[src/rtl/xmpl_dsp_cic.sv]
// xmpl_dsp_cic: STAGES-order CIC decimator by DEC_R with per-session output framing.
// Integrators update on every accepted sample; the comb chain fires on the last sample of each group.
module xmpl_dsp_cic #(
   parameter  int unsigned IN_W      = 16,
   parameter  int unsigned STAGES    = 3,
   parameter  int unsigned DEC_R     = 8,
   parameter  int unsigned FRAME_LEN = 64,
   localparam int unsigned OUT_W     = IN_W + STAGES * $clog2(DEC_R)
) (
   input  logic             clk_i,
   input  logic             reset_i,
   input  logic             en_xmpl_dsp_cic_i,
   input  logic [IN_W-1:0]  din_i,
   input  logic             din_valid_i,
   output logic [OUT_W-1:0] dout_o,
   output logic             dout_valid_o,
   output logic             xmpl_dsp_cic_status_o,
   output logic             busy_o
);

   localparam int unsigned CNT_W  = $clog2(DEC_R);
   localparam int unsigned OCNT_W = $clog2(FRAME_LEN + 1);

   typedef enum logic [1:0] {
      ST_IDLE = 2'd0,
      ST_RUN  = 2'd1,
      ST_DONE = 2'd2
   } state_t;

   state_t             r_state;
   logic [OUT_W-1:0]   r_int [STAGES];
   logic [OUT_W-1:0]   r_dly [STAGES];
   logic [CNT_W-1:0]   r_dec_cnt;
   logic [OCNT_W-1:0]  r_out_cnt;
   logic [OUT_W-1:0]   r_dout;
   logic               r_dout_valid;
   logic               r_status;
   logic               r_busy;

   logic [OUT_W-1:0]   w_din_ext;
   logic [OUT_W-1:0]   w_int_nxt [STAGES];
   logic [OUT_W-1:0]   w_comb    [STAGES];

   // Integrator cascade uses the values being written this edge; combs chain off the last integrator.
   always_comb begin
      w_din_ext    = OUT_W'($signed(din_i));
      w_int_nxt[0] = r_int[0] + w_din_ext;
      for (int unsigned k = 1; k < STAGES; k++) begin
         w_int_nxt[k] = r_int[k] + w_int_nxt[k-1];
      end
      w_comb[0] = w_int_nxt[STAGES-1] - r_dly[0];
      for (int unsigned k = 1; k < STAGES; k++) begin
         w_comb[k] = w_comb[k-1] - r_dly[k];
      end
   end

   always_ff @(posedge clk_i or posedge reset_i) begin
      if (reset_i) begin
         r_state      <= ST_IDLE;
         r_dec_cnt    <= '0;
         r_out_cnt    <= '0;
         r_dout       <= '0;
         r_dout_valid <= 1'b0;
         r_status     <= 1'b0;
         r_busy       <= 1'b0;
         for (int unsigned k = 0; k < STAGES; k++) begin
            r_int[k] <= '0;
            r_dly[k] <= '0;
         end
      end else begin
         r_dout_valid <= 1'b0;
         case (r_state)
            ST_IDLE: begin
               // Datapath is held cleared here, so every session starts from zero state.
               r_dec_cnt <= '0;
               r_out_cnt <= '0;
               r_dout    <= '0;
               r_status  <= 1'b0;
               for (int unsigned k = 0; k < STAGES; k++) begin
                  r_int[k] <= '0;
                  r_dly[k] <= '0;
               end
               if (en_xmpl_dsp_cic_i) begin
                  r_state <= ST_RUN;
                  r_busy  <= 1'b1;
               end
            end
            ST_RUN: begin
               if (!en_xmpl_dsp_cic_i) begin
                  r_state <= ST_IDLE;
                  r_busy  <= 1'b0;
               end else if (din_valid_i) begin
                  for (int unsigned k = 0; k < STAGES; k++) begin
                     r_int[k] <= w_int_nxt[k];
                  end
                  if (r_dec_cnt == CNT_W'(DEC_R - 1)) begin
                     r_dec_cnt    <= '0;
                     r_dly[0]     <= w_int_nxt[STAGES-1];
                     for (int unsigned k = 1; k < STAGES; k++) begin
                        r_dly[k] <= w_comb[k-1];
                     end
                     r_dout       <= w_comb[STAGES-1];
                     r_dout_valid <= 1'b1;
                     r_out_cnt    <= r_out_cnt + OCNT_W'(1);
                     if (r_out_cnt == OCNT_W'(FRAME_LEN - 1)) begin
                        r_state  <= ST_DONE;
                        r_busy   <= 1'b0;
                        r_status <= 1'b1;
                     end
                  end else begin
                     r_dec_cnt <= r_dec_cnt + CNT_W'(1);
                  end
               end
            end
            ST_DONE: begin
               if (!en_xmpl_dsp_cic_i) begin
                  r_state  <= ST_IDLE;
                  r_status <= 1'b0;
               end
            end
            default: begin
               r_state <= ST_IDLE;
               r_busy  <= 1'b0;
            end
         endcase
      end
   end

   assign dout_o                = r_dout;
   assign dout_valid_o          = r_dout_valid;
   assign xmpl_dsp_cic_status_o = r_status;
   assign busy_o                = r_busy;

endmodule

[config.mk]
export PLATFORM = asap7
export DESIGN_NAME = xmpl_dsp_cic
export DESIGN_NICKNAME = d
export VERILOG_FILES = /design/src/rtl/xmpl_dsp_cic.sv
export SDC_FILE = /design/constraint.sdc
export NUM_CORES = 1
export LEC_CHECK = 0
export BUFFER_PORTS_ARGS = -buffer_cell BUFx2_ASAP7_75t_R
export CAP_MARGIN = 30
export CELL_PAD_IN_SITES_DETAIL_PLACEMENT = 2
export CELL_PAD_IN_SITES_GLOBAL_PLACEMENT = 2
export CORE_ASPECT_RATIO = 1.4
export CORE_MARGIN = 1.5
export CORE_UTILIZATION = 25
export CORNER = TC
export DETAILED_ROUTE_END_ITERATION = 6
export PLACE_DENSITY_LB_ADDON = 0.1
export SYNTH_ARGS = -nofsm -noshare
export SYNTH_HDL_FRONTEND = slang
export SYNTH_SLANG_ARGS = --single-unit
[constraint.sdc]
# times in ps, capacitances in fF
create_clock -name clk_i -period 3810 [get_ports clk_i]
set_input_delay 190.5 -clock clk_i [delete_from_list [all_inputs] [get_ports clk_i]]
set_output_delay 190.5 -clock clk_i [all_outputs]
set_load 3 [all_outputs]
==> impl_metrics.csv <==
group,metric,value,unit
run_status,status,"complete, no violations",
clock_network,cts_setup_buffers,0,
drt,wl_m2,2.842,mm
yosys,synth_top_area_share,27.25,%
global_routing,grt_max_degree,112,
drt,viasPerCell,7.740,
placement,dp_hpwl,5.123,mm
worst_setup_path,crit_top_cell,"FAx1",
final_layout,multi_input_area,175.9,um^2
yosys,synth_area,264.3,um^2
final_layout,syn2layout_area_growth,9.526,%
sta,rsz0062_at_grt,"false",
global_routing,first_global_vias,18140,
drt,wl_per_cell,2.872,um
yosys,synth_common_cells,"INVx1 (205), DFFASRHQNx1 (190), XNOR2x2 (169)",
worst_setup_path,worstSetupStartpointType,"input pin",
sta,relSlewSlack,31.57,%
drt,vias,18930,
sta,hold_viol,0,
yosys,syn_inst,1904,
sta,drv_slew,0,
placement,io_buffers,47,
yosys,yosysMostFrequentCell,"INVx1",
global_routing,grt.busiest_layer,"M3",
job,maxCapViolations,0,
sta,setup_viol,0,
global_routing,gr-usage-all-layers,6.687,%
final_layout,fill_cells,5353,
clock_network,cts_resized,0,
clock_network,cts_buffers,17,
worst_setup_path,critPathKind,"input pin to register",
sta,fmax,621.3,MHz
global_routing,grt_overflow,0,
min_path,holdCritPathClass,"register to register",
drt,ant_nets,0,
sta,post-route-period-util,42.24,%
min_path,holdCritStartpoint,"r_dly[72]",
floorplanning,die_w,30.48,um
yosys,ys_types,47,
clock_network,clockBufferDepth,2,
drt,wl,7.024,mm
worst_setup_path,path_max_fanout,6,
worst_setup_path,ff2ff_setup_slack,2233,ps
worst_setup_path,endpoint_kind,"register",
floorplanning,core_area,1052,um^2
global_routing,use_m3,15.41,%
final_layout,drive_above_1_share,32.44,%
yosys,synthFlopType,"DFFASRHQNx1",
worst_setup_path,required,3868,ps
worst_setup_path,crit_arrival,1668,ps
final_layout,nets,2124,
sta,fin_setup_tns,0,ps
yosys,ys.warnings.count,1,
yosys,synth_largest_area_cell,"DFFASRHQNx1",
floorplanning,io_pins,48,
yosys,synth_area_leaders,"DFFASRHQNx1 (27%), XNOR2x2 (10%), MAJx2 (4.7%), AO32x1 (4.1%), INVx1 (3.4%)",
floorplanning,die_area,1264,um^2
min_path,hold_path_end,"r_dly[72]",
worst_setup_path,reg2reg_to,"dout_o[23]",
sta,period_needed,1609,ps
yosys,ys_async_sr_fraction,100.0,%
final_layout,n_antenna_cell,0,
yosys,ys_seq_area_share,27.25,%
sta,fin_skew,10.94,ps
floorplanning,start_util,25.13,%
clock_network,cts_sinks,190,
worst_setup_path,worstRegToRegCells,37,
final_layout,seq_area,72.03,um^2
clock_network,cts_tree,"done",
drt,drcViolationCount,0,
clock_network,clock_latency,90,ps
placement,gp_congestion,0.5309,
clock_network,cts_htree_levels,4,
drt,dr_wl_m4,192,um
floorplanning,num_rows,142,
yosys,syn_avg_cell_area,0.1388,um^2
drt,drt_pass1_iterations,4,
drt,m3_length,3.897,mm
clock_network,cts_root_buf,"BUFx8",
clock_network,clk_pin_slew,17,ps
min_path,hold-path-cell-count,1,
drt,drt_iter0_markers,386,
worst_setup_path,max_stage_delay,112,ps
worst_setup_path,rr_startpoint,"r_int[50]",
global_routing,grt_pass1_wl,10.59,mm
worst_setup_path,cp_slowest_cell,"FAx1",
global_routing,m4_usage,1.088,%
yosys,ys_ff_latch,190,
sta,max_slew.worst_pin.slew,219.0,ps
clock_network,holdBufCountCts,0,
global_routing,m2_usage,14.29,%
floorplanning,die_h,41.47,um
cells by family after synthesis:
group                      Yosys count  share of synthesized area (%)
buffers and inverters              300                          6.189
and+or+nand+nor                    499                          17.82
adders and majority gates          121                          6.751
other                                1                        0.01655
DFF                                190                          27.25
AOI/OAI and AO/OA                  572                          28.52
xor gates and xnor gates           221                          13.46
sequential cells by signal, indices dropped and copies added, names as in the netlist:
name and count:
dout_valid_o 1, r_state 2, r_out_cnt 7, busy_o 1, dout_o 25, r_dly 75, r_dec_cnt 3, r_int 75
xmpl_dsp_cic_status_o 1
layout make-up:
class | count | area share (%)
Multi-Input combinational cell | 1413 | 60.76
Inverter | 209 | 3.198
Tap cell | 356 | 3.586
Sequential cell | 190 | 24.88
Timing Repair Buffer | 56 | 1.516
Clock buffer | 18 | 1.904
Tie cell | 190 | 2.871
Clock inverter | 14 | 1.289
metal layers:
layer,up-vias,part of all wire (%)
M7,-,0
M5,2,1.3
M3,414,55
M4,63,2.7
M2,11410,40
M1,7047,-
M6,0,0
per-stage QoR:
step / util (%) / cell area, um^2 / std cells / setup WS (ps) / hold slack (ps)
global route: 27.53 / 289.5 / 2446 / 2135 / 58.11
detailed placement: 26.65 / 280.3 / 2414 / 2105 / 57.09
CTS: 27.53 / 289.5 / 2446 / 2199 / 56.75
global placement: 26.65 / 280.3 / 2414 / 2122 / 56.12
floorplan: - / 272.6 / 2093 / 2272 / 54.77
finish: 27.53 / 289.5 / 2446 / 2201 / 56.24
critical path: cells and delay by family:
kind / cells / cell delay, ps
AND/OR/NAND/NOR: 5 / 175
XOR/XNOR: 3 / 116
AO/OA/AOI/OAI: 6 / 165
buffers and inverters: 7 / 157
adder cells (fa/ha/maj): 16 / 857
layout by cell type, fill, tap and decap left out, types with 44 or more instances in the layout:
cell type / n
BUFx2: 47
OR4x1: 44
DFFASRHQNx1: 190
MAJx2: 94
INVx1: 203
TIEHIx1: 190
OR3x1: 59
AO32x1: 94
AO21x1: 98
OAI22x1: 52
AND2x2: 81
NAND2x1: 91
AND3x1: 68
XNOR2x2: 169
OA21x2: 52
how the worst max path moves through the flow:
| stage | start | endpoint | slack (ps) | depth (start not counted) |
|---|---|---|---|---|
| floorplan | din_i[0] | dout_o[23] | 2272 | 36 |
| global placement | din_i[0] | dout_o[23] | 2122 | 37 |
| detailed placement | din_i[0] | dout_o[23] | 2105 | 37 |
| CTS | din_i[0] | dout_o[23] | 2199 | 37 |
| global route | din_i[0] | dout_o[23] | 2135 | 37 |
| finish | din_i[0] | dout_o[23] | 2201 | 37 |
Power is not shown: default switching activity piles up to over one toggle a cycle in this logic, so the estimate is an artifact.
